This run uses the IHP SG13G2 PDK with a modified .lib file. The gates' delay, capacitance and power values were changed, so the results differ from those of the original IHP SG13G2. The other PDK files (.lef, .gds, wire RC) are unchanged.

===== src/rtl/bno085_report_parser.sv =====
// SHTP byte-stream parser: decodes SH-2 rotation vector and calibrated gyro input reports into held output words.
// Optional build macro PARSER_SEQ_CHECK_EN enables SHTP sequence-gap counting on the report channel.
module bno085_report_parser #(
  parameter logic [7:0] CHANNEL = 8'd3,
  parameter logic [7:0] QUAT_ID = 8'h05,
  parameter logic [7:0] GYRO_ID = 8'h02
) (
  input  logic        clk,
  input  logic        rst,
  input  logic        rx_valid,
  input  logic [7:0]  rx_byte,
  input  logic        pkt_start,
  output logic        quat1_valid,
  output logic [15:0] quat1_w,
  output logic [15:0] quat1_x,
  output logic [15:0] quat1_y,
  output logic [15:0] quat1_z,
  output logic        gyro1_valid,
  output logic [15:0] gyro1_x,
  output logic [15:0] gyro1_y,
  output logic [15:0] gyro1_z,
  output logic        quat_update,
  output logic        gyro_update,
  output logic [7:0]  trunc_count,
  output logic [7:0]  seq_err_count
);
  // Input contract: a byte is consumed on every cycle rx_valid is high; there is no backpressure.
  typedef enum logic [2:0] {S_IDLE, S_HDR, S_RPT_ID, S_RPT_BODY, S_SKIP} state_t;

  state_t            state_q, state_d;
  logic [1:0]        hdr_idx_q, hdr_idx_d;
  logic [14:0]       len_q, len_d;
  logic [7:0]        chan_q, chan_d;
  logic [14:0]       remain_q, remain_d;
  logic [7:0]        rpt_id_q, rpt_id_d;
  logic [3:0]        rpt_size_q, rpt_size_d;
  logic [3:0]        rpt_idx_q, rpt_idx_d;
  logic [3:0][15:0]  stg_q, stg_d;
  logic              quat_valid_q, quat_valid_d, gyro_valid_q, gyro_valid_d;
  logic [15:0]       quat_w_q, quat_w_d, quat_x_q, quat_x_d, quat_y_q, quat_y_d, quat_z_q, quat_z_d;
  logic [15:0]       gyro_x_q, gyro_x_d, gyro_y_q, gyro_y_d, gyro_z_q, gyro_z_d;
  logic              quat_upd_q, quat_upd_d, gyro_upd_q, gyro_upd_d;
  logic [7:0]        trunc_q, trunc_d;
  logic              trunc_inc;
  logic              last_payload;
  logic [1:0]        wsel;

  assign last_payload = (remain_q == 15'd1);
  // Report bytes 4..11 map to staging words 0..3 (two bytes each, little-endian).
  assign wsel = rpt_idx_q[2:1] - 2'd2;

  always_comb begin
    state_d      = state_q;
    hdr_idx_d    = hdr_idx_q;
    len_d        = len_q;
    chan_d       = chan_q;
    remain_d     = remain_q;
    rpt_id_d     = rpt_id_q;
    rpt_size_d   = rpt_size_q;
    rpt_idx_d    = rpt_idx_q;
    stg_d        = stg_q;
    quat_valid_d = quat_valid_q;
    gyro_valid_d = gyro_valid_q;
    quat_w_d     = quat_w_q;
    quat_x_d     = quat_x_q;
    quat_y_d     = quat_y_q;
    quat_z_d     = quat_z_q;
    gyro_x_d     = gyro_x_q;
    gyro_y_d     = gyro_y_q;
    gyro_z_d     = gyro_z_q;
    quat_upd_d   = 1'b0;
    gyro_upd_d   = 1'b0;
    trunc_inc    = 1'b0;
    if (rx_valid) begin
      if (pkt_start) begin
        trunc_inc = (state_q == S_RPT_BODY);
        state_d   = S_HDR;
        hdr_idx_d = 2'd1;
        len_d     = {7'd0, rx_byte};
      end else begin
        case (state_q)
          S_HDR: begin
            case (hdr_idx_q)
              2'd1: begin
                len_d     = {rx_byte[6:0], len_q[7:0]};
                hdr_idx_d = 2'd2;
                if ({rx_byte[6:0], len_q[7:0]} < 15'd5) state_d = S_IDLE;
              end
              2'd2: begin
                chan_d    = rx_byte;
                hdr_idx_d = 2'd3;
              end
              2'd3: begin
                remain_d  = len_q - 15'd4;
                hdr_idx_d = 2'd0;
                state_d   = (chan_q == CHANNEL) ? S_RPT_ID : S_SKIP;
              end
              default: state_d = S_IDLE;
            endcase
          end
          S_RPT_ID: begin
            remain_d  = remain_q - 15'd1;
            rpt_id_d  = rx_byte;
            rpt_idx_d = 4'd1;
            if (rx_byte == 8'hFB || rx_byte == 8'hFA) rpt_size_d = 4'd5;
            else if (rx_byte == GYRO_ID)              rpt_size_d = 4'd10;
            else if (rx_byte == QUAT_ID)              rpt_size_d = 4'd14;
            else if (rx_byte == 8'h08)                rpt_size_d = 4'd12;
            else                                      rpt_size_d = 4'd0;
            if (rpt_size_d == 4'd0) begin
              state_d = last_payload ? S_IDLE : S_SKIP;
            end else if (last_payload) begin
              trunc_inc = 1'b1;
              state_d   = S_IDLE;
            end else begin
              state_d = S_RPT_BODY;
            end
          end
          S_RPT_BODY: begin
            remain_d  = remain_q - 15'd1;
            rpt_idx_d = rpt_idx_q + 4'd1;
            if (rpt_idx_q >= 4'd4 && rpt_idx_q <= 4'd11) begin
              if (rpt_idx_q[0]) stg_d[wsel][15:8] = rx_byte;
              else              stg_d[wsel][7:0]  = rx_byte;
            end
            if (rpt_idx_q == rpt_size_q - 4'd1) begin
              if (rpt_id_q == QUAT_ID) begin
                quat_x_d     = stg_d[0];
                quat_y_d     = stg_d[1];
                quat_z_d     = stg_d[2];
                quat_w_d     = stg_d[3];
                quat_valid_d = 1'b1;
                quat_upd_d   = 1'b1;
              end else if (rpt_id_q == GYRO_ID) begin
                gyro_x_d     = stg_d[0];
                gyro_y_d     = stg_d[1];
                gyro_z_d     = stg_d[2];
                gyro_valid_d = 1'b1;
                gyro_upd_d   = 1'b1;
              end
              state_d = last_payload ? S_IDLE : S_RPT_ID;
            end else if (last_payload) begin
              trunc_inc = 1'b1;
              state_d   = S_IDLE;
            end
          end
          S_SKIP: begin
            remain_d = remain_q - 15'd1;
            if (last_payload) state_d = S_IDLE;
          end
          default: ;
        endcase
      end
    end
    trunc_d = (trunc_inc && trunc_q != 8'hFF) ? trunc_q + 8'd1 : trunc_q;
  end

  always_ff @(posedge clk) begin
    if (rst) begin
      state_q <= S_IDLE;      hdr_idx_q <= '0;  len_q <= '0;       chan_q <= '0;
      remain_q <= '0;         rpt_id_q <= '0;   rpt_size_q <= '0;  rpt_idx_q <= '0;
      stg_q <= '0;            quat_valid_q <= 1'b0;  gyro_valid_q <= 1'b0;
      quat_w_q <= '0;         quat_x_q <= '0;   quat_y_q <= '0;    quat_z_q <= '0;
      gyro_x_q <= '0;         gyro_y_q <= '0;   gyro_z_q <= '0;
      quat_upd_q <= 1'b0;     gyro_upd_q <= 1'b0;    trunc_q <= '0;
    end else begin
      state_q <= state_d;     hdr_idx_q <= hdr_idx_d;  len_q <= len_d;  chan_q <= chan_d;
      remain_q <= remain_d;   rpt_id_q <= rpt_id_d;    rpt_size_q <= rpt_size_d;  rpt_idx_q <= rpt_idx_d;
      stg_q <= stg_d;         quat_valid_q <= quat_valid_d;  gyro_valid_q <= gyro_valid_d;
      quat_w_q <= quat_w_d;   quat_x_q <= quat_x_d;    quat_y_q <= quat_y_d;  quat_z_q <= quat_z_d;
      gyro_x_q <= gyro_x_d;   gyro_y_q <= gyro_y_d;    gyro_z_q <= gyro_z_d;
      quat_upd_q <= quat_upd_d;  gyro_upd_q <= gyro_upd_d;  trunc_q <= trunc_d;
    end
  end

`ifdef PARSER_SEQ_CHECK_EN
  logic [7:0] seq_last_q, seq_last_d, seq_cnt_q, seq_cnt_d;
  logic       seq_seen_q, seq_seen_d, seq_strobe;

  // Sequence byte of a header on the report channel; rejected short packets never reach byte 3.
  assign seq_strobe = rx_valid && !pkt_start && state_q == S_HDR && hdr_idx_q == 2'd3 && chan_q == CHANNEL;

  always_comb begin
    seq_last_d = seq_last_q;
    seq_seen_d = seq_seen_q;
    seq_cnt_d  = seq_cnt_q;
    if (seq_strobe) begin
      if (seq_seen_q && rx_byte != seq_last_q + 8'd1 && seq_cnt_q != 8'hFF) seq_cnt_d = seq_cnt_q + 8'd1;
      seq_last_d = rx_byte;
      seq_seen_d = 1'b1;
    end
  end

  always_ff @(posedge clk) begin
    if (rst) begin
      seq_last_q <= '0;
      seq_seen_q <= 1'b0;
      seq_cnt_q  <= '0;
    end else begin
      seq_last_q <= seq_last_d;
      seq_seen_q <= seq_seen_d;
      seq_cnt_q  <= seq_cnt_d;
    end
  end

  assign seq_err_count = seq_cnt_q;
`else
  assign seq_err_count = 8'd0;
`endif

  assign quat1_valid = quat_valid_q;
  assign quat1_w     = quat_w_q;
  assign quat1_x     = quat_x_q;
  assign quat1_y     = quat_y_q;
  assign quat1_z     = quat_z_q;
  assign gyro1_valid = gyro_valid_q;
  assign gyro1_x     = gyro_x_q;
  assign gyro1_y     = gyro_y_q;
  assign gyro1_z     = gyro_z_q;
  assign quat_update = quat_upd_q;
  assign gyro_update = gyro_upd_q;
  assign trunc_count = trunc_q;
endmodule


===== config.mk =====
export PLATFORM = ihp-sg13g2
export DESIGN_NAME = bno085_report_parser
export DESIGN_NICKNAME = d
export VERILOG_FILES = /design/src/rtl/bno085_report_parser.sv
export SDC_FILE = /design/constraint.sdc
export NUM_CORES = 1
export LEC_CHECK = 0
export BUFFER_PORTS_ARGS = -buffer_cell sg13g2_buf_2
export CAP_MARGIN = 20
export CORE_UTILIZATION = 37
export DETAILED_ROUTE_END_ITERATION = 12
export LIB_FILES = /design/modified/sg13g2_stdcell_typ_1p20V_25C.lib
export PLACE_DENSITY = 0.58
export SYNTH_ARGS = -nofsm -noshare
export SYNTH_HDL_FRONTEND = slang
export SYNTH_SLANG_ARGS = --single-unit

===== constraint.sdc =====
create_clock -name clk -period 2.6 [get_ports clk]
set_clock_uncertainty 0.1 [all_clocks]
set_input_delay 0.39 -clock clk [delete_from_list [all_inputs] [get_ports clk]]
set_output_delay 0.39 -clock clk [all_outputs]
set_load 0.005 [all_outputs]

===== ihp-sg13g2_excerpts/config.mk =====
# From ihp-sg13g2/config.mk (excerpt)
# The design's config.mk overrides what is set with ?=.
export DONT_USE_CELLS += \
sg13g2_lgcp_1 \
sg13g2_sighold \
sg13g2_slgcp_1 \
sg13g2_dfrbp_2
export MIN_ROUTING_LAYER    ?= Metal2
export MAX_ROUTING_LAYER    ?= Metal5

===== ihp-sg13g2_excerpts/tech.lef =====
# From ihp-sg13g2/lef/sg13g2_tech.lef (excerpt)
LAYER Metal1
  TYPE ROUTING ;
  DIRECTION HORIZONTAL ;
  PITCH 0.42 ;
  WIDTH 0.16 ;
END Metal1
LAYER Metal2
  TYPE ROUTING ;
  DIRECTION VERTICAL ;
  PITCH 0.48 ;
  WIDTH 0.20 ;
END Metal2
LAYER Metal3
  TYPE ROUTING ;
  DIRECTION HORIZONTAL ;
  PITCH 0.42 ;
  WIDTH 0.20 ;
END Metal3
LAYER Metal4
  TYPE ROUTING ;
  DIRECTION VERTICAL ;
  PITCH 0.48 ;
  WIDTH 0.20 ;
END Metal4
LAYER Metal5
  TYPE ROUTING ;
  DIRECTION HORIZONTAL ;
  PITCH 0.42 ;
  WIDTH 0.20 ;
END Metal5
# From ihp-sg13g2/lef/sg13g2_stdcell.lef (excerpt)
SITE CoreSite
  CLASS CORE ;
  SIZE 0.48 BY 3.78 ;
END CoreSite

===== ihp-sg13g2_excerpts/setRC.tcl =====
# From ihp-sg13g2/setRC.tcl (excerpt)
# Resistance in kohm and capacitance in pF, per um of wire. Final timing uses extracted values instead.
set_layer_rc -layer Metal2 -resistance 2.53519E-03 -capacitance 1.69121E-04
set_layer_rc -layer Metal3 -resistance 1.54329E-03 -capacitance 1.82832E-04
set_layer_rc -layer Metal4 -resistance 6.31424E-04 -capacitance 1.66454E-04
set_layer_rc -layer Metal5 -resistance 6.84051E-04 -capacitance 8.57431E-05
set_wire_rc -signal -resistance 2.07259E-03 -capacitance 1.73072E-04
set_wire_rc -clock -resistance 2.48603E-03 -capacitance 1.44812E-04

===== ihp-sg13g2_excerpts/modified/cells.lib =====
/* modified .lib (not the original values) */
/* An excerpt, not the whole library; the values are the modified ones that the flow read. It holds,
   for a selection of cell families, the type with the most instances after synthesis of the first
   run. Some cells of the worst setup path after synthesis of the first run are included. Some of
   that path's arcs have their delay table, with only the index points near the path's slews and
   loads. Further tables are examples, with their first few index points only. Everything else is
   left out. */
/* /design/modified/sg13g2_stdcell_typ_1p20V_25C.lib (modified) */
library (sg13g2_stdcell_typ_1p20V_25C) {
  delay_model : table_lookup;
  capacitive_load_unit (1,pf);
  leakage_power_unit : "1pW";
  time_unit : "1ns";
  voltage_unit : "1V";
  nom_voltage : 1.2;
  power_lut_template (POWER_7x7ds1) {
    variable_1 : input_transition_time;
    variable_2 : total_output_net_capacitance;
  }
  lu_table_template (TIMING_DELAY_7x7ds1) {
    variable_1 : input_net_transition;
    variable_2 : total_output_net_capacitance;
  }
  power_lut_template (passive_POWER_7x1ds1) {
    variable_1 : input_transition_time;
  }
  cell (sg13g2_a21oi_1) {
    area : 9.072;
    cell_leakage_power : 136.228;
    pin (Y) {
      direction : "output";
      function : "!((A1*A2)+B1)";
      timing () {
        related_pin : "A1";
        timing_sense : negative_unate;
        timing_type : combinational;
        cell_rise (TIMING_DELAY_7x7ds1) {
          index_1 ("0.0186, 0.0966");
          index_2 ("0.001, 0.0234");
          values ( \
            "0.0426883, 0.16262", \
            "0.0661095, 0.192157" \
          );
        }
      }
    }
    pin (A1) {
      direction : "input";
      capacitance : 0.00241114;
      rise_capacitance : 0.00238874;
      fall_capacitance : 0.00243354;
    }
    pin (A2) {
      direction : "input";
      capacitance : 0.00243959;
      rise_capacitance : 0.00247666;
      fall_capacitance : 0.00240253;
    }
    pin (B1) {
      direction : "input";
      capacitance : 0.00230263;
      rise_capacitance : 0.00235904;
      fall_capacitance : 0.00224623;
    }
  }
  cell (sg13g2_and2_1) {
    area : 9.072;
    cell_leakage_power : 105.96;
    pin (X) {
      direction : "output";
      function : "(A*B)";
      timing () {
        related_pin : "A";
        timing_sense : positive_unate;
        timing_type : combinational;
        cell_rise (TIMING_DELAY_7x7ds1) {
          index_1 ("0.0186, 0.0966");
          index_2 ("0.001, 0.0234, 0.039");
          values ( \
            "0.0543639, 0.110767, 0.146604", \
            "0.0807595, 0.137961, 0.173735" \
          );
        }
      }
    }
    pin (A) {
      direction : "input";
      capacitance : 0.00259341;
      rise_capacitance : 0.00259526;
      fall_capacitance : 0.00259155;
    }
    pin (B) {
      direction : "input";
      capacitance : 0.00258684;
      rise_capacitance : 0.00264129;
      fall_capacitance : 0.00253239;
    }
  }
  cell (sg13g2_buf_1) {
    area : 7.2576;
    cell_leakage_power : 108.111;
    pin (X) {
      direction : "output";
      function : "A";
    }
    pin (A) {
      direction : "input";
      capacitance : 0.00181071;
      rise_capacitance : 0.00183418;
      fall_capacitance : 0.00178724;
    }
  }
  cell (sg13g2_buf_16) {
    area : 45.36;
    pin (X) {
      direction : "output";
      function : "A";
      timing () {
        related_pin : "A";
        timing_sense : positive_unate;
        timing_type : combinational;
        cell_fall (TIMING_DELAY_7x7ds1) {
          index_1 ("0.0186, 0.0966");
          index_2 ("0.001, 0.3744");
          values ( \
            "0.099103, 0.203409", \
            "0.157246, 0.263584" \
          );
        }
      }
    }
    pin (A) {
      direction : "input";
      capacitance : 0.0136399;
      rise_capacitance : 0.0138686;
      fall_capacitance : 0.0134112;
    }
  }
  cell (sg13g2_buf_4) {
    area : 14.5152;
    pin (X) {
      direction : "output";
      function : "A";
      timing () {
        related_pin : "A";
        timing_sense : positive_unate;
        timing_type : combinational;
        cell_fall (TIMING_DELAY_7x7ds1) {
          index_1 ("0.0186, 0.0966");
          index_2 ("0.001, 0.0936");
          values ( \
            "0.098038, 0.198834", \
            "0.156757, 0.259136" \
          );
        }
      }
    }
    pin (A) {
      direction : "input";
      capacitance : 0.00296172;
      rise_capacitance : 0.00308736;
      fall_capacitance : 0.00283609;
    }
  }
  cell (sg13g2_dfrbpq_1) {
    area : 48.9888;
    cell_leakage_power : 367.572;
    pin (Q) {
      direction : "output";
      function : "IQ";
      timing () {
        related_pin : "CLK";
        timing_sense : non_unate;
        timing_type : rising_edge;
        cell_rise (TIMING_DELAY_7x7ds1) {
          index_1 ("0.0186, 0.0966, 0.174");
          index_2 ("0.001, 0.0234, 0.039");
          values ( \
            "0.237594, 0.336765, 0.402605", \
            "0.294702, 0.394747, 0.460764", \
            "0.333719, 0.43358, 0.49958" \
          );
        }
      }
    }
    pin (CLK) {
      direction : "input";
      capacitance : 0.00315744;
      rise_capacitance : 0.00338506;
      fall_capacitance : 0.00289187;
      internal_power () {
        rise_power (passive_POWER_7x1ds1) {
          index_1 ("0.0186, 0.0966");
          values ( \
            "0.00695948, 0.00671611" \
          );
        }
      }
    }
    pin (D) {
      direction : "input";
      capacitance : 0.00161837;
      rise_capacitance : 0.00160686;
      fall_capacitance : 0.00162988;
    }
    pin (RESET_B) {
      direction : "input";
      capacitance : 0.00579879;
      rise_capacitance : 0.00581011;
      fall_capacitance : 0.00578935;
    }
    ff (IQ,IQN) {
      clear : "RESET_B'";
      clocked_on : "CLK";
      next_state : "D";
    }
  }
  cell (sg13g2_inv_1) {
    area : 5.4432;
    cell_leakage_power : 54.1828;
    pin (Y) {
      direction : "output";
      function : "!(A)";
      timing () {
        related_pin : "A";
        timing_sense : negative_unate;
        timing_type : combinational;
        cell_rise (TIMING_DELAY_7x7ds1) {
          index_1 ("0.0186, 0.0966, 0.174");
          index_2 ("0.001, 0.0234");
          values ( \
            "0.0287906, 0.118856", \
            "0.0557668, 0.178331", \
            "0.069243, 0.225442" \
          );
        }
      }
    }
    pin (A) {
      direction : "input";
      capacitance : 0.0026954;
      rise_capacitance : 0.00274405;
      fall_capacitance : 0.00264677;
    }
  }
  cell (sg13g2_mux2_1) {
    area : 18.144;
    cell_leakage_power : 310.387;
    pin (X) {
      direction : "output";
      function : "(!S*A0)+(S*A1)";
      timing () {
        related_pin : "A0";
        timing_sense : positive_unate;
        timing_type : combinational;
        cell_rise (TIMING_DELAY_7x7ds1) {
          index_1 ("0.0186, 0.0966, 0.174");
          index_2 ("0.001, 0.0234");
          values ( \
            "0.0855388, 0.162", \
            "0.12399, 0.200812", \
            "0.150155, 0.227944" \
          );
        }
      }
    }
    pin (A0) {
      direction : "input";
      capacitance : 0.00297519;
      rise_capacitance : 0.00302062;
      fall_capacitance : 0.00292975;
    }
    pin (A1) {
      direction : "input";
      capacitance : 0.00308653;
      rise_capacitance : 0.00313178;
      fall_capacitance : 0.00304128;
    }
    pin (S) {
      direction : "input";
      capacitance : 0.00540383;
      rise_capacitance : 0.00545335;
      fall_capacitance : 0.00535431;
    }
  }
  cell (sg13g2_nand2_1) {
    area : 7.2576;
    cell_leakage_power : 73.121;
    pin (Y) {
      direction : "output";
      function : "!(A*B)";
      internal_power () {
        related_pin : "B";
        rise_power (POWER_7x7ds1) {
          index_1 ("0.0186, 0.0966, 0.174");
          index_2 ("0.001, 0.0234, 0.039");
          values ( \
            "0.00105498, 0.00113478, 0.00112143", \
            "0.000972477, 0.00106115, 0.00106396", \
            "0.0010354, 0.0010278, 0.00104787" \
          );
        }
      }
    }
    pin (A) {
      direction : "input";
      capacitance : 0.0034054;
      rise_capacitance : 0.00345462;
      fall_capacitance : 0.00335618;
    }
    pin (B) {
      direction : "input";
      capacitance : 0.00351418;
      rise_capacitance : 0.00365332;
      fall_capacitance : 0.00337504;
    }
  }
  cell (sg13g2_nand4_1) {
    area : 10.8864;
    pin (Y) {
      direction : "output";
      function : "!(A*B*C*D)";
      timing () {
        related_pin : "C";
        timing_sense : negative_unate;
        timing_type : combinational;
        cell_fall (TIMING_DELAY_7x7ds1) {
          index_1 ("0.0966, 0.174");
          index_2 ("0.001, 0.0234");
          values ( \
            "0.102743, 0.28136", \
            "0.120308, 0.306907" \
          );
        }
      }
    }
    pin (A) {
      direction : "input";
      capacitance : 0.00338782;
      rise_capacitance : 0.00342491;
      fall_capacitance : 0.0033507;
    }
    pin (B) {
      direction : "input";
      capacitance : 0.0035522;
      rise_capacitance : 0.00366624;
      fall_capacitance : 0.00343815;
    }
    pin (C) {
      direction : "input";
      capacitance : 0.0035743;
      rise_capacitance : 0.00370334;
      fall_capacitance : 0.00344527;
    }
    pin (D) {
      direction : "input";
      capacitance : 0.00353922;
      rise_capacitance : 0.0036831;
      fall_capacitance : 0.00339536;
    }
  }
  cell (sg13g2_nor2_1) {
    area : 7.2576;
    cell_leakage_power : 100.337;
    pin (Y) {
      direction : "output";
      function : "!(A+B)";
      internal_power () {
        related_pin : "B";
        rise_power (POWER_7x7ds1) {
          index_1 ("0.0186, 0.0966");
          index_2 ("0.001, 0.0234");
          values ( \
            "0.00182498, 0.00216632", \
            "0.00175682, 0.00195938" \
          );
        }
      }
    }
    pin (A) {
      direction : "input";
      capacitance : 0.00325353;
      rise_capacitance : 0.00322303;
      fall_capacitance : 0.00328402;
    }
    pin (B) {
      direction : "input";
      capacitance : 0.00312339;
      rise_capacitance : 0.00320226;
      fall_capacitance : 0.00304451;
    }
  }
  cell (sg13g2_nor2_2) {
    area : 10.8864;
    pin (Y) {
      direction : "output";
      function : "!(A+B)";
      timing () {
        related_pin : "A";
        timing_sense : negative_unate;
        timing_type : combinational;
        cell_rise (TIMING_DELAY_7x7ds1) {
          index_1 ("0.0186, 0.0966, 0.174");
          index_2 ("0.001, 0.0234, 0.039");
          values ( \
            "0.0350612, 0.0945207, 0.134888", \
            "0.055828, 0.121839, 0.162915", \
            "0.0663855, 0.14305, 0.186522" \
          );
        }
      }
    }
    pin (A) {
      direction : "input";
      capacitance : 0.00620955;
      rise_capacitance : 0.00616063;
      fall_capacitance : 0.00625847;
    }
    pin (B) {
      direction : "input";
      capacitance : 0.00599662;
      rise_capacitance : 0.0061537;
      fall_capacitance : 0.00583954;
    }
  }
  cell (sg13g2_o21ai_1) {
    area : 9.072;
    cell_leakage_power : 78.5168;
    pin (Y) {
      direction : "output";
      function : "!((A1+A2)*B1)";
      timing () {
        related_pin : "A1";
        timing_sense : negative_unate;
        timing_type : combinational;
        cell_rise (TIMING_DELAY_7x7ds1) {
          index_1 ("0.0186, 0.0966, 0.174");
          index_2 ("0.001, 0.0234");
          values ( \
            "0.0641678, 0.214682", \
            "0.0915344, 0.245791", \
            "0.109329, 0.272414" \
          );
        }
      }
    }
    pin (A1) {
      direction : "input";
      capacitance : 0.00340527;
      rise_capacitance : 0.00349882;
      fall_capacitance : 0.00331171;
    }
    pin (A2) {
      direction : "input";
      capacitance : 0.00337401;
      rise_capacitance : 0.00356282;
      fall_capacitance : 0.0031852;
    }
    pin (B1) {
      direction : "input";
      capacitance : 0.00324173;
      rise_capacitance : 0.00333262;
      fall_capacitance : 0.00315084;
    }
  }
  cell (sg13g2_or4_1) {
    area : 14.5152;
    cell_leakage_power : 89.3585;
    pin (X) {
      direction : "output";
      function : "(A+B+C+D)";
      timing () {
        related_pin : "A";
        timing_sense : positive_unate;
        timing_type : combinational;
        cell_rise (TIMING_DELAY_7x7ds1) {
          index_1 ("0.0186, 0.0966");
          index_2 ("0.001, 0.0234, 0.039");
          values ( \
            "0.0830865, 0.168745, 0.223092", \
            "0.136075, 0.221545, 0.275911" \
          );
        }
      }
    }
    pin (A) {
      direction : "input";
      capacitance : 0.00297603;
      rise_capacitance : 0.00299117;
      fall_capacitance : 0.00296088;
    }
    pin (B) {
      direction : "input";
      capacitance : 0.00287172;
      rise_capacitance : 0.00291209;
      fall_capacitance : 0.00283137;
    }
    pin (C) {
      direction : "input";
      capacitance : 0.00283405;
      rise_capacitance : 0.00289268;
      fall_capacitance : 0.00277543;
    }
    pin (D) {
      direction : "input";
      capacitance : 0.00273963;
      rise_capacitance : 0.00285956;
      fall_capacitance : 0.00261971;
    }
  }
  cell (sg13g2_tiehi) {
    area : 7.2576;
    cell_leakage_power : 69.6793;
    pin (L_HI) {
      direction : "output";
      function : "1";
    }
  }
  cell (sg13g2_xor2_1) {
    area : 14.5152;
    cell_leakage_power : 131.22;
    pin (X) {
      direction : "output";
      function : "(A^B)";
      timing () {
        related_pin : "A";
        timing_sense : non_unate;
        timing_type : combinational;
        cell_rise (TIMING_DELAY_7x7ds1) {
          index_1 ("0.0186, 0.0966, 0.174");
          index_2 ("0.001, 0.0234");
          values ( \
            "0.0869148, 0.282187", \
            "0.129263, 0.331175", \
            "0.155178, 0.372412" \
          );
        }
      }
    }
    pin (A) {
      direction : "input";
      capacitance : 0.00476857;
      rise_capacitance : 0.00482533;
      fall_capacitance : 0.00471181;
    }
    pin (B) {
      direction : "input";
      capacitance : 0.00426256;
      rise_capacitance : 0.00432992;
      fall_capacitance : 0.00419519;
    }
  }
}

# results with the modified .lib
The excerpt's cells in the synthesized netlist of the first run:

Cells by type
* dfrbpq_1: number 247, total area 12100.2 um^2
* nor2_1: number 234, total area 1698.3 um^2
* nand2_1: number 211, total area 1531.4 um^2
* a21oi_1: number 122, total area 1106.8 um^2
* buf_1: number 91, total area 660.4 um^2
* mux2_1: number 69, total area 1251.9 um^2
* nor2_2: number 38, total area 413.7 um^2
* o21ai_1: number 36, total area 326.6 um^2
* inv_1: number 21, total area 114.3 um^2
* buf_4: number 17, total area 246.8 um^2
* and2_1: number 13, total area 117.9 um^2
* nand4_1: number 12, total area 130.6 um^2
* xor2_1: number 9, total area 130.6 um^2
* buf_16: number 6, total area 272.2 um^2
* or4_1: number 4, total area 58.1 um^2
* tiehi: number 1, total area 7.3 um^2
* other types (20): number 282, total area 2918.6 um^2
* all cells: number 1413, total area 23085.7 um^2

Cell delays on the worst setup path before layout of the first run:

Ideal clock, no wire load.

* kind: in2reg
* input arrival: 0.3900 ns

Arcs
* buf_16: arc A->X, transitions rise->rise, input slew 0.0000 ns, fanout 10, load 0.0330 pF, cell delay 0.0837 ns, output arrival 0.4737 ns
* nor2b_2: arc B_N->Y, transitions rise->rise, input slew 0.0335 ns, fanout 5, load 0.0173 pF, cell delay 0.1194 ns, output arrival 0.5930 ns
* nand4_1: arc D->Y, transitions rise->fall, input slew 0.0834 ns, fanout 1, load 0.0028 pF, cell delay 0.1168 ns, output arrival 0.7099 ns
* buf_4: arc A->X, transitions fall->fall, input slew 0.0815 ns, fanout 6, load 0.0208 pF, cell delay 0.1672 ns, output arrival 0.8771 ns
* nor3_2: arc B->Y, transitions fall->rise, input slew 0.0514 ns, fanout 4, load 0.0126 pF, cell delay 0.1133 ns, output arrival 0.9904 ns
* nand4_1: arc C->Y, transitions rise->fall, input slew 0.1062 ns, fanout 1, load 0.0067 pF, cell delay 0.1509 ns, output arrival 1.1413 ns
* buf_8: arc A->X, transitions fall->fall, input slew 0.1426 ns, fanout 3, load 0.0191 pF, cell delay 0.1908 ns, output arrival 1.3320 ns
* buf_16: arc A->X, transitions fall->fall, input slew 0.0433 ns, fanout 10, load 0.0734 pF, cell delay 0.1379 ns, output arrival 1.4699 ns
* buf_16: arc A->X, transitions fall->fall, input slew 0.0476 ns, fanout 10, load 0.0605 pF, cell delay 0.1374 ns, output arrival 1.6074 ns
* nor2_2: arc A->Y, transitions fall->rise, input slew 0.0441 ns, fanout 1, load 0.0032 pF, cell delay 0.0479 ns, output arrival 1.6552 ns
* nor3_1: arc C->Y, transitions rise->fall, input slew 0.0347 ns, fanout 1, load 0.0016 pF, cell delay 0.0269 ns, output arrival 1.6822 ns

* arrival time: 1.6822 ns
* data required time: 2.3042 ns
* slack: 0.6221 ns

# results with the modified .lib
==> results of run 1 <==
## Yosys cell counts, drive strengths merged
cell type  count  area [um2]
xor2           9         131
mux2          69        1250
buf          150        1670
o21ai         36         327
nand2b        16         145
xnor2          2        29.0
nor2b         12         112
tiehi          1        7.26
nand2        211        1530
dfrbpq       247       12100
nor2         272        2110
and2          13         118
a21o           8         102
and4           6        87.1
nor3         135        1240
nand4         12         131
or4            4        58.1
or2            3        27.2
a21oi        123        1120
a22oi         20         217
or3            4        50.8
nand3b         1        12.7
inv           21         114
a221oi         4        58.1
nand3         19         172
tielo          1        7.26
and3           3        38.1
nor4          11         120
## metal layers
| metal | up-vias | part of all wire [%] |
|---|---|---|
| Metal5 | - | 0.013 |
| Metal4 | 4 | 2.1 |
| Metal3 | 148 | 46 |
| Metal2 | 4659 | 52 |
| Metal1 | 5489 | - |
## flip-flops by register name (all words and copies together) (netlist names), 16 cells and up
signal and cells:
quat1_x 16, gyro1_x 16, gyro1_z 16, quat1_z 16, gyro1_y 16, quat1_w 16, quat1_y 16, stg_q 64
## kinds of logic after synthesis
family / synth area share, %
mux: 5.42
flops: 52.4
simple gates: 25.8
compound gates: 7.90
xor+xnor: 0.692
buf+inv: 7.71
other cells: 0.0629
## power groups by stage
stage          clock [mW]  combinational (mW)  sequential (mW)
2_1_floorplan           0               0.145             3.28
3_3_place_gp            0               0.202             3.28
3_5_place_dp            0               0.204             3.28
4_1_cts              2.17               0.205             3.24
5_1_grt              2.31               0.241             3.24
6_report             2.12               0.210             3.24
## worst min-delay path by stage
stage	end	slack, ps	depth (start not counted)
2_1_floorplan	chan_q[0]$_SDFFE_PP0P_	270	2
3_3_place_gp	chan_q[0]$_SDFFE_PP0P_	290	2
3_5_place_dp	chan_q[0]$_SDFFE_PP0P_	290	2
4_1_cts	hdr_idx_q[0]$_SDFFE_PP0P_	60	3
5_1_grt	hdr_idx_q[0]$_SDFFE_PP0P_	50	3
6_report	hdr_idx_q[0]$_SDFFE_PP0P_	90	3
## layout make-up
| class | instances | share of cell area [%] |
|---|---|---|
| clock buffer | 42 | 6.14 |
| inverter | 21 | 0.418 |
| multi-input combinational | 993 | 33.6 |
| sequential | 247 | 44.3 |
| tie | 255 | 6.77 |
| timing repair buffer | 289 | 8.76 |
## repair_timing
| item | 4_1_cts | 5_1_grt |
|---|---|---|
| endpoints found under the setup margin | 1 | 38 |
| cloned | 0 | 0 |
| hold buffers | 0 | 0 |
| setup buffers | 3 | 0 |
| resized for setup | 0 | 6 |
| pin swaps | 1 | 1 |
## critical path, delay by kind of cell, from the launching register on
family                 cells  cell delay [ps]
AND/OR/NAND/NOR            5              620
buffers and inverters      3              760
XOR/XNOR                   1              290
flip-flops                 1              380
## layout by cell type, fill, tap and decap left out, types with 19 or more instances in the layout
master / n
sg13g2_buf_16: 32
sg13g2_nor2_1: 234
sg13g2_o21ai_1: 36
sg13g2_buf_1: 126
sg13g2_nand2_1: 211
sg13g2_nor2_2: 38
sg13g2_nor3_1: 133
sg13g2_dfrbpq_1: 247
sg13g2_mux2_1: 69
sg13g2_inv_1: 21
sg13g2_nand3_1: 19
sg13g2_tiehi: 247
sg13g2_a21oi_1: 122
sg13g2_a22oi_1: 20
sg13g2_buf_2: 163
## stage by stage
step           cells  setup slack (ps)  TNS [ps]
6_report        1847               245         0
4_1_cts         1847               127         0
2_1_floorplan   1666               622         0
3_3_place_gp    1802              35.5         0
5_1_grt         1847              1.85         0
3_5_place_dp    1802             -33.3      -144
==> results.txt, run 1 <==
The flow ran to the end, and the final reports show no timing, DRC or antenna violations. The logs give 0 for the number of antenna violations at the first check in global routing and 36800 um for the detailed-placement wirelength estimate. In the global route stage, Metal2 resource usage came out at 18.1%. The initial DRC count is 520, and the area growth from synthesis to layout is 18.4%. The max-fanout violation count was 0; the data required time at the worst endpoint was 2780 ps. The clock drives 247 sinks.

The number of port buffers was 135. The layout has 3711 filler cells. The slowest cell on the critical path is sg13g2_dfrbpq_1.

The worst path uses 90.6% of the clock period. Overall die width: 285 um. Startpoint of the most critical setup path: rpt_idx_q[2]$_SDFFE_PP0P_.

Across the VDD grid, the largest voltage drop is 5.25 mV. Total setup violations reported at the end of the flow: 0. In this run the worst hold path is classified as input port to register. For the overall power of the completed layout, the log shows 5.57 mW. Sequential fraction of design power: 58.1%. In this run the critical register-to-register path is launched from rpt_idx_q[2]$_SDFFE_PP0P_. The internal power summed over all cells was 4.26 mW. Summing all flip-flop and latch instances after layout gives 0.0121 mm2. Traced cell by cell, the critical path runs through xor2_1, or4_1, nand3_1, nand4_1, buf_2, buf_2, buf_2, nor2_2, nor3_1.

STA puts the critical path data arrival time at 2530 ps. The tap cell count was 0; the area of the die was 0.0811 mm2. For this design the ratio of total power to cell area is 204 mW/mm2. The logs give 10781 for the via count of the first global-routing pass and 1859 for the net count reported at finish.

TritonCTS built the clock tree. The net switching power is 1.31 mW, and the per-instance average area after synthesis is 16.3 um2. The multi-input combinational cells in the finished layout cover a total of 0.00919 mm2.

Using the TritonRoute via totals, the vias-per-cell ratio works out to 5.58. Hold timing on the final database bottoms out at a slack of 94.4 ps. In the routed design, unresolved DRC markers number 0. The final max-slew violation count is 0, and the end-of-flow core utilization is 44.6%. The floorplan has 65 rows. In this run the most used layer during global routing was Metal2.

The global-route wire length before repair was 73700 um; the first-pass iteration count of the detailed router was 5. In this run the clock root is driven by a sg13g2_buf_8. STA classifies the critical path startpoint as a register. Of the synthesized area, sequential elements account for 52.4%.

Final design instance area without fill: 0.0273 mm2. Counting along the longest clock path gives a buffer depth of 3. Detailed routing placed a total of 1020 um of wire on Metal4. The die height works out to 285 um. 144 I/O pins were placed. The share of total power consumed by net switching works out to 23.5%. Synthesis inferred 247 register bits. The area of the mapped netlist was 0.0231 mm2; the clock edge transition at the registers on the reported setup and hold paths was 40 ps. The tools report the number of buffers inserted during clock tree synthesis as 40. The fraction of layout cells with a size suffix above 1 was 13.4%; the depth of the worst register-to-register path was 9. In this run the worst setup path terminates at quat1_x[0]$_SDFFE_PP0P_. The startpoint identified for the worst hold timing path is rx_valid.

The tools report the core area as 0.0612 mm2. Setup repair after global routing left no endpoint under its margin. Routability-driven placement finished with a final weighted congestion of 0.454. Counting every instance in the synthesized netlist gives 1413.

The number of antenna diodes in the final layout is 0. The count of synthesis-stage warnings from yosys came out at 1. Cell repeated most along the worst path: sg13g2_buf_2. Metal2 layer wirelength in the final routing: 24800 um. The run gives 0 as the final number of hold-violating endpoints. The slew of the pin with the lowest slew margin is 528 ps. The endpoint kind of the worst setup timing path was a register. The tools report the count of vias placed by the detailed router as 10300.

The top fanout value on the critical path is 8. The internal reg-to-reg setup slack came out at 240 ps. The logs give 0 for the count of max-cap constraint violations and 78.9% for the worst slew slack as a fraction of its limit.

The total number of H-tree levels was 3; the final critical delay including setup and external delays was 2360 ps. Summed over all cells, the static leakage comes to 2600 nW. The placed instances occupy a cell area of 0.0256 mm2. The total overflow left after global routing is 0. Global routing consumed, on the Metal4 layer, 0.196% of the routing resources. The maximum number of pins on one net before global-route repair came out at 9. For the total global routing track utilization, the log shows 7.66%. The clock reaches the later pin of the worst-skew pair after 480 ps. The capture instance of the worst register-to-register path is quat1_x[0]$_SDFFE_PP0P_. The routed wire length on Metal3 came out at 21900 um. Counting distinct cell types in the post-synthesis netlist gives 36. Based on the critical path, the design can be clocked at up to 0.425 GHz. The initial utilization of the core area, before any placement, comes to 37.7%. The longest individual stage delay on the worst path was 380 ps; the remaining number of nets flagged by the antenna check after routing was 0. Combinational logic burns 3.8% of the power. For this run, global-route usage on Metal3 was measured as 12.9%. The type of the worst setup path is register to register.

The clock power share is 38.1%, and the routed length per instance is 25.8 um. The routed design has 47700 um of wire.
Power figures use the tool's default switching activity.
==> inputs of run 2 (changes only) <==
Settings changed: CORE_UTILIZATION 37 to 59, PLACE_DENSITY 0.58 to 0.82.
# results with the modified .lib
==> results.txt, run 2 (same netlist as run 1, synthesis figures left out) <==
The depth of the worst register-to-register path works out to 7. The path class of the tightest hold or removal check is input port to register. The final route contains 10513 vias. For the setup slack at placement, the log shows 110 ps. The number of setup buffers added after CTS is 0.

The tools report the sort of element at the start of the critical path as a register. The number of instances resized during post-cts repair is 0, and the overall die width is 233 um. At the worst endpoint, the arrival time is 2610 ps. The floorplan has 51 rows. Global routing used 10.7% of the available tracks across all layers. The critical path goes through xor2_1, xnor2_1, nand4_1, buf_2, buf_1, nor2_1, nor3_1. The fraction of power consumed by combinational cells is 3.7%. Of the available clock period, the critical path in the final layout requires 93.0%. The routed length per instance is 24.1 um, and the remaining number of nets flagged by the antenna check after routing is 0. The data required time at the worst endpoint came out at 2790 ps. Number of port buffers: 135. The top fanout value on the critical path is 8. The max-fanout violation count was 0. In this run the number of H-tree levels came out at 3.

Via-per-instance ratio: 5.70. The register with the most flip-flops was stg_q. TritonCTS created 40 clock buffers. The worst setup path is of the register to register kind. The first global-routing pass estimated 69600 um of wire. The register with the most flip-flops in the layout has 64 of them.

For this design the ratio of total power to cell area is 203 mW/mm2. The final number of hold-violating endpoints is 0. Hold repair after CTS inserted 0 buffers. The number of antenna violations at the first check in global routing was 0; the worst slew slack as a fraction of its limit was 76.9%. The run gives 58.7% as the sequential fraction of design power. The design draws 5.53 mW. The tools report the antenna diode count as 0. Slowest cell on the critical path: sg13g2_dfrbpq_1. For this run, the post-layout net count is 1856. For the clock power share, the log shows 37.6%. The total setup violations reported at the end of the flow was 0; the achievable frequency was 0.414 GHz.

The worst hold path was traced through 2 stages. For this run, the slowest stage of the critical path takes 370 ps. For this design the total switching power over the nets is 1.26 mW.

In the final layout, the share of cells above drive strength 1 is 12.7%. The maximum vdd ir drop was 3.22 mV; the routability congestion estimate was 0.480. The region available for standard cell placement spans 0.0380 mm2.

The maximum number of pins on one net before global-route repair was 9. The clock passes through at most 3 buffers. For the pin with the worst max-slew slack, the measured transition is 580 ps. Setup slack closes at 182 ps. The die height came out at 233 um. Clock sink total: 247.

TritonCTS built the clock tree. The logs give 620 for the initial DRC count and 0 for the final routed DRC violation total. Net switching is 22.9% of the power. For the final sum of negative setup slack, the log shows 0 ps. Setup repair after global routing left no endpoint under its margin. In this run the clock root is driven by a sg13g2_buf_8. The flow ran to the end, and the final reports show no timing, DRC or antenna violations. Number of primary I/O pins: 144.

The top cell types in the final layout, fill and taps aside, are 247 x sg13g2_dfrbpq_1, 247 x sg13g2_tiehi, 234 x sg13g2_nor2_1. Summed over all nets, the half-perimeter wirelength after detailed placement is 34300 um. After clock tree synthesis, the clock-pin slew on the worst setup and hold paths is 40 ps.

The internal power summed over all cells is 4.26 mW, and the starting density of the core is 60.7%. The run gives 44500 um as the routed wire length. Counting I/O delays and the setup requirement, the final critical path takes 2420 ps. The flow inserted 0 tap cells. The die covers 0.0542 mm2. The tightest hold path in the finished design has a slack of 92.5 ps. The tool flagged a number of max-cap violations equal to 0. The run gives 0 as the final max-slew violation count. The worst setup path is captured at a register. For the via count of the first global-routing pass, the log shows 10481.

The tools report the static leakage as 894 nW. The clock latency of the later-clocked register in the worst-skew pair was 480 ps. The area growth from synthesis to layout is 18.2%. The first TritonRoute pass finished after 5 iterations. The aggregate global routing overflow is 0.
run 2: changes by cell type in the layout (fill, tap and decap cells not counted), sizes merged:
cell	delta
buf	-3
run 2: routing by layer:
| metal | GRT usage [%] | up-vias | wire, um | share of wire (%) |
|---|---|---|---|---|
| Metal5 | 0 | - | 30 | 0.067 |
| Metal3 | 16.1 | 284 | 18400 | 41 |
| Metal1 | - | 5477 | - | - |
| Metal4 | 0.0562 | 2 | 1510 | 3.4 |
| Metal2 | 27.9 | 4750 | 24500 | 55 |
run 2: stage by stage:
step / util [%] / instance area [um2] / instances
2_1_floorplan: - / 24900 / 1666
3_3_place_gp: 67.3 / 25600 / 1802
3_5_place_dp: 67.3 / 25600 / 1802
4_1_cts: 71.7 / 27300 / 1844
5_1_grt: 71.7 / 27300 / 1844
6_report: 71.7 / 27300 / 1844
run 2: cell type report:
| class | instances | area [um2] |
|---|---|---|
| Fill cell | 1766 | 10700 |
| Clock buffer | 42 | 1680 |
| Tie cell | 255 | 1850 |
| Timing Repair Buffer | 286 | 2350 |
| Multi-Input combinational cell | 993 | 9190 |
| Sequential cell | 247 | 12100 |
| Inverter | 21 | 114 |
run 2: worst paths after layout:
kind / start / endpoint / slack, ps
setup / recovery: rpt_idx_q[3]$_SDFFE_PP0P_ / quat1_x[12]$_SDFFE_PP0P_ / 180
hold / removal: rst / quat1_z[11]$_SDFFE_PP0P_ / 90
setup reg to reg: rpt_idx_q[3]$_SDFFE_PP0P_ / quat1_x[12]$_SDFFE_PP0P_ / 180
hold reg to reg: chan_q[7]$_SDFFE_PP0P_ / chan_q[7]$_SDFFE_PP0P_ / 310
run 2: power by group through the flow:
stage               sequential [mW]  clock, mW  combinational [mW]
floorplan                      3.28          0               0.145
global placement               3.28          0               0.190
detailed placement             3.28          0               0.193
CTS                            3.24       2.10               0.195
global route                   3.24       2.24               0.232
finish                         3.24       2.08               0.205
run 2: worst max-delay path, delay by kind of cell, from the launching register on:
| family | cells | cell delay (ps) |
|---|---|---|
| xor+xnor | 2 | 590 |
| buf+inv | 2 | 660 |
| flops | 1 | 370 |
| simple gates | 3 | 510 |
==> inputs of run 3 (changes only) <==
Settings changed: REMOVE_ABC_BUFFERS from default to 1.
# results with the modified .lib
==> results.txt, run 3 (same netlist as run 1, synthesis figures left out) <==
The run finished with clean final reports. After detailed routing, the number of remaining DRC violations is 0. The start point of the worst min-delay path is rx_byte[6]. The finished layout holds 1841 standard cells, fillers aside.

During placement, the flow inserted port buffers numbering 135. The antenna diode count was 0. Clock-pin slew was measured on the worst setup and hold paths at 40 ps. In this run the power density over the cells is 204 mW/mm2. The register with the most flip-flops in the final layout is stg_q.

The HPWL after detailed placement is 35100 um. The count of nets left with antenna violations once routing finished came out at 0. Before CTS, the worst setup slack after placement is 194 ps.

Dividing the final minimum period by the clock period gives 90.4%. The critical path in this run is classified as register to register. Summed over all cells, the static leakage comes to 907 nW.

The number of antenna violations at the first check in global routing is 0. After detailed placement, the design holds a cell count of 1799. The worst hold path terminates at stg_q[38]$_SDFFE_PP0P_. The run gives 79.8% as the worst slew slack as a fraction of its limit. The routability congestion estimate is 0.493. For this design the top-level I/O count stands at 144.

Along the worst hold path, the cell count comes to 3. Setup violations remaining at the end of the flow were counted as 0. The via count of the first global-routing pass came out at 10595. At the pin with the least slew margin, the transition time is 507 ps.

Setup slack closes at 249 ps. The placed instances occupy a cell area of 0.0256 mm2. For the max-fanout violation count, the log shows 0. The post-CTS setup repair buffer count is 0, and the final critical delay including setup and external delays is 2350 ps.

The tools report the launch point of the worst reg-to-reg path as rpt_idx_q[2]$_SDFFE_PP0P_. Setup repair after global routing left no endpoint under its margin. Dividing the detail-routed via count by the number of cells gives 5.74. The number of cell rows is 51, and the number of flip-flops under the largest register name is 64. For this run, the post-layout net count is 1853. The run gives 247 as the clock sink total.

In this run the critical register-to-register path is captured at quat1_y[15]$_SDFFE_PP0P_. Across the run, the number of max-cap violations was 0. The logs give 10565 for the count of vias placed by the detailed router and 5.55 mW for the overall power of the completed layout. The cell sitting at the root of the clock tree is a sg13g2_buf_8. The die covers 0.0542 mm2.

The tools report the final number of hold-violating endpoints as 0. For this run, the detailed router's first-pass iteration total came to 5. Leaving out fill and tap cells, the most frequent cells in the layout are 247 x sg13g2_dfrbpq_1, 247 x sg13g2_tiehi, 234 x sg13g2_nor2_1.

For this block, the routed nets add up to 45600 um of wire. Buffers inserted during clock tree synthesis total 40. The clock latency of the later-clocked register in the worst-skew pair was 480 ps; the final max-slew violation count was 0.

In this run, post-CTS hold repair placed 0 buffers. The tools report the maximum buffer depth of the clock tree as 3. The first global-routing pass estimated 71300 um of wire. The classification of the worst-slack hold path was input port to register. For this run, the top clock speed supported by timing is 0.425 GHz. Global routing used 11.0% of the available tracks across all layers. The worst setup path is captured at a register.

Counting cells, the worst reg-to-reg path comes to 8. After detailed routing, the average wire length per cell comes to 24.8 um. Overall die width: 233 um.

In this run the vertical extent of the chip is 233 um. The maximum number of pins on one net before global-route repair was 9; the final sum of negative setup slack was 0 ps. Data on the critical path is required at its endpoint by 2780 ps. The initial DRC count came out at 625.

After routing the design area is 0.0273 mm2. Cells with a size suffix above 1 make up 12.8% of the layout. Cells fill 71.7% of the core in the end. For this configuration, the core starts out at a cell density of 60.7%. The internal reg-to-reg setup slack is 250 ps. The core region is 0.0380 mm2.

STA classifies the critical path startpoint as a register. Hold is met by 135 ps. TritonCTS built the clock tree. The area growth from synthesis to layout works out to 18.1%.

The worst-case IR drop observed on VDD is 5.74 mV. The tools report the aggregate global routing overflow as 0. The tap cell count came out at 0. The number of instances resized during post-cts repair is 0, and the arrival time at the worst endpoint is 2530 ps. The top fanout value on the critical path was 8; the total number of H-tree levels was 3.
run 3: routing by layer:
metal / track usage [%] / wire length (um) / vias to the layer above / share of wire (%)
Metal5: 0 / 28 / - / 0.061
Metal4: 0.321 / 2190 / 4 / 4.8
Metal3: 16.1 / 18600 / 316 / 41
Metal2: 28.8 / 24800 / 4767 / 54
Metal1: - / - / 5478 / -
run 3: layout make-up:
cell class / count / area [um2]
fill: 1739 / 10800
clock buffer: 42 / 1680
multi-input combinational: 993 / 9190
tie: 255 / 1850
inverter: 21 / 114
sequential: 247 / 12100
timing repair buffer: 283 / 2330
run 3: worst max-delay path, stage by stage, from the launching register on:
cell	delay, ps
sg13g2_dfrbpq_1	380
sg13g2_xor2_1	300
sg13g2_or4_1	190
sg13g2_nand3_1	200
sg13g2_nand4_1	130
sg13g2_buf_2	270
sg13g2_buf_1	430
sg13g2_nor2_1	100
sg13g2_nor3_1	70
run 3: worst max-delay path by stage:
| stage | from | endpoint | slack (ps) | cells after the start |
|---|---|---|---|---|
| floorplan | rx_valid | quat1_valid$_SDFFE_PP0P_ | -1470 | 5 |
| global placement | rx_valid | quat1_w[5]$_SDFFE_PP0P_ | 330 | 9 |
| detailed placement | rpt_idx_q[2]$_SDFFE_PP0P_ | quat1_w[2]$_SDFFE_PP0P_ | 190 | 8 |
| CTS | rpt_idx_q[2]$_SDFFE_PP0P_ | quat1_w[2]$_SDFFE_PP0P_ | 160 | 8 |
| global route | rpt_idx_q[2]$_SDFFE_PP0P_ | quat1_y[15]$_SDFFE_PP0P_ | 30 | 8 |
| finish | rpt_idx_q[2]$_SDFFE_PP0P_ | quat1_y[15]$_SDFFE_PP0P_ | 250 | 8 |
run 3: where the power goes:
| group | internal [mW] | switching (mW) |
|---|---|---|
| Sequential | 3.23 | 0.00777 |
| Combinational | 0.0283 | 0.184 |
| Clock | 1.00 | 1.10 |
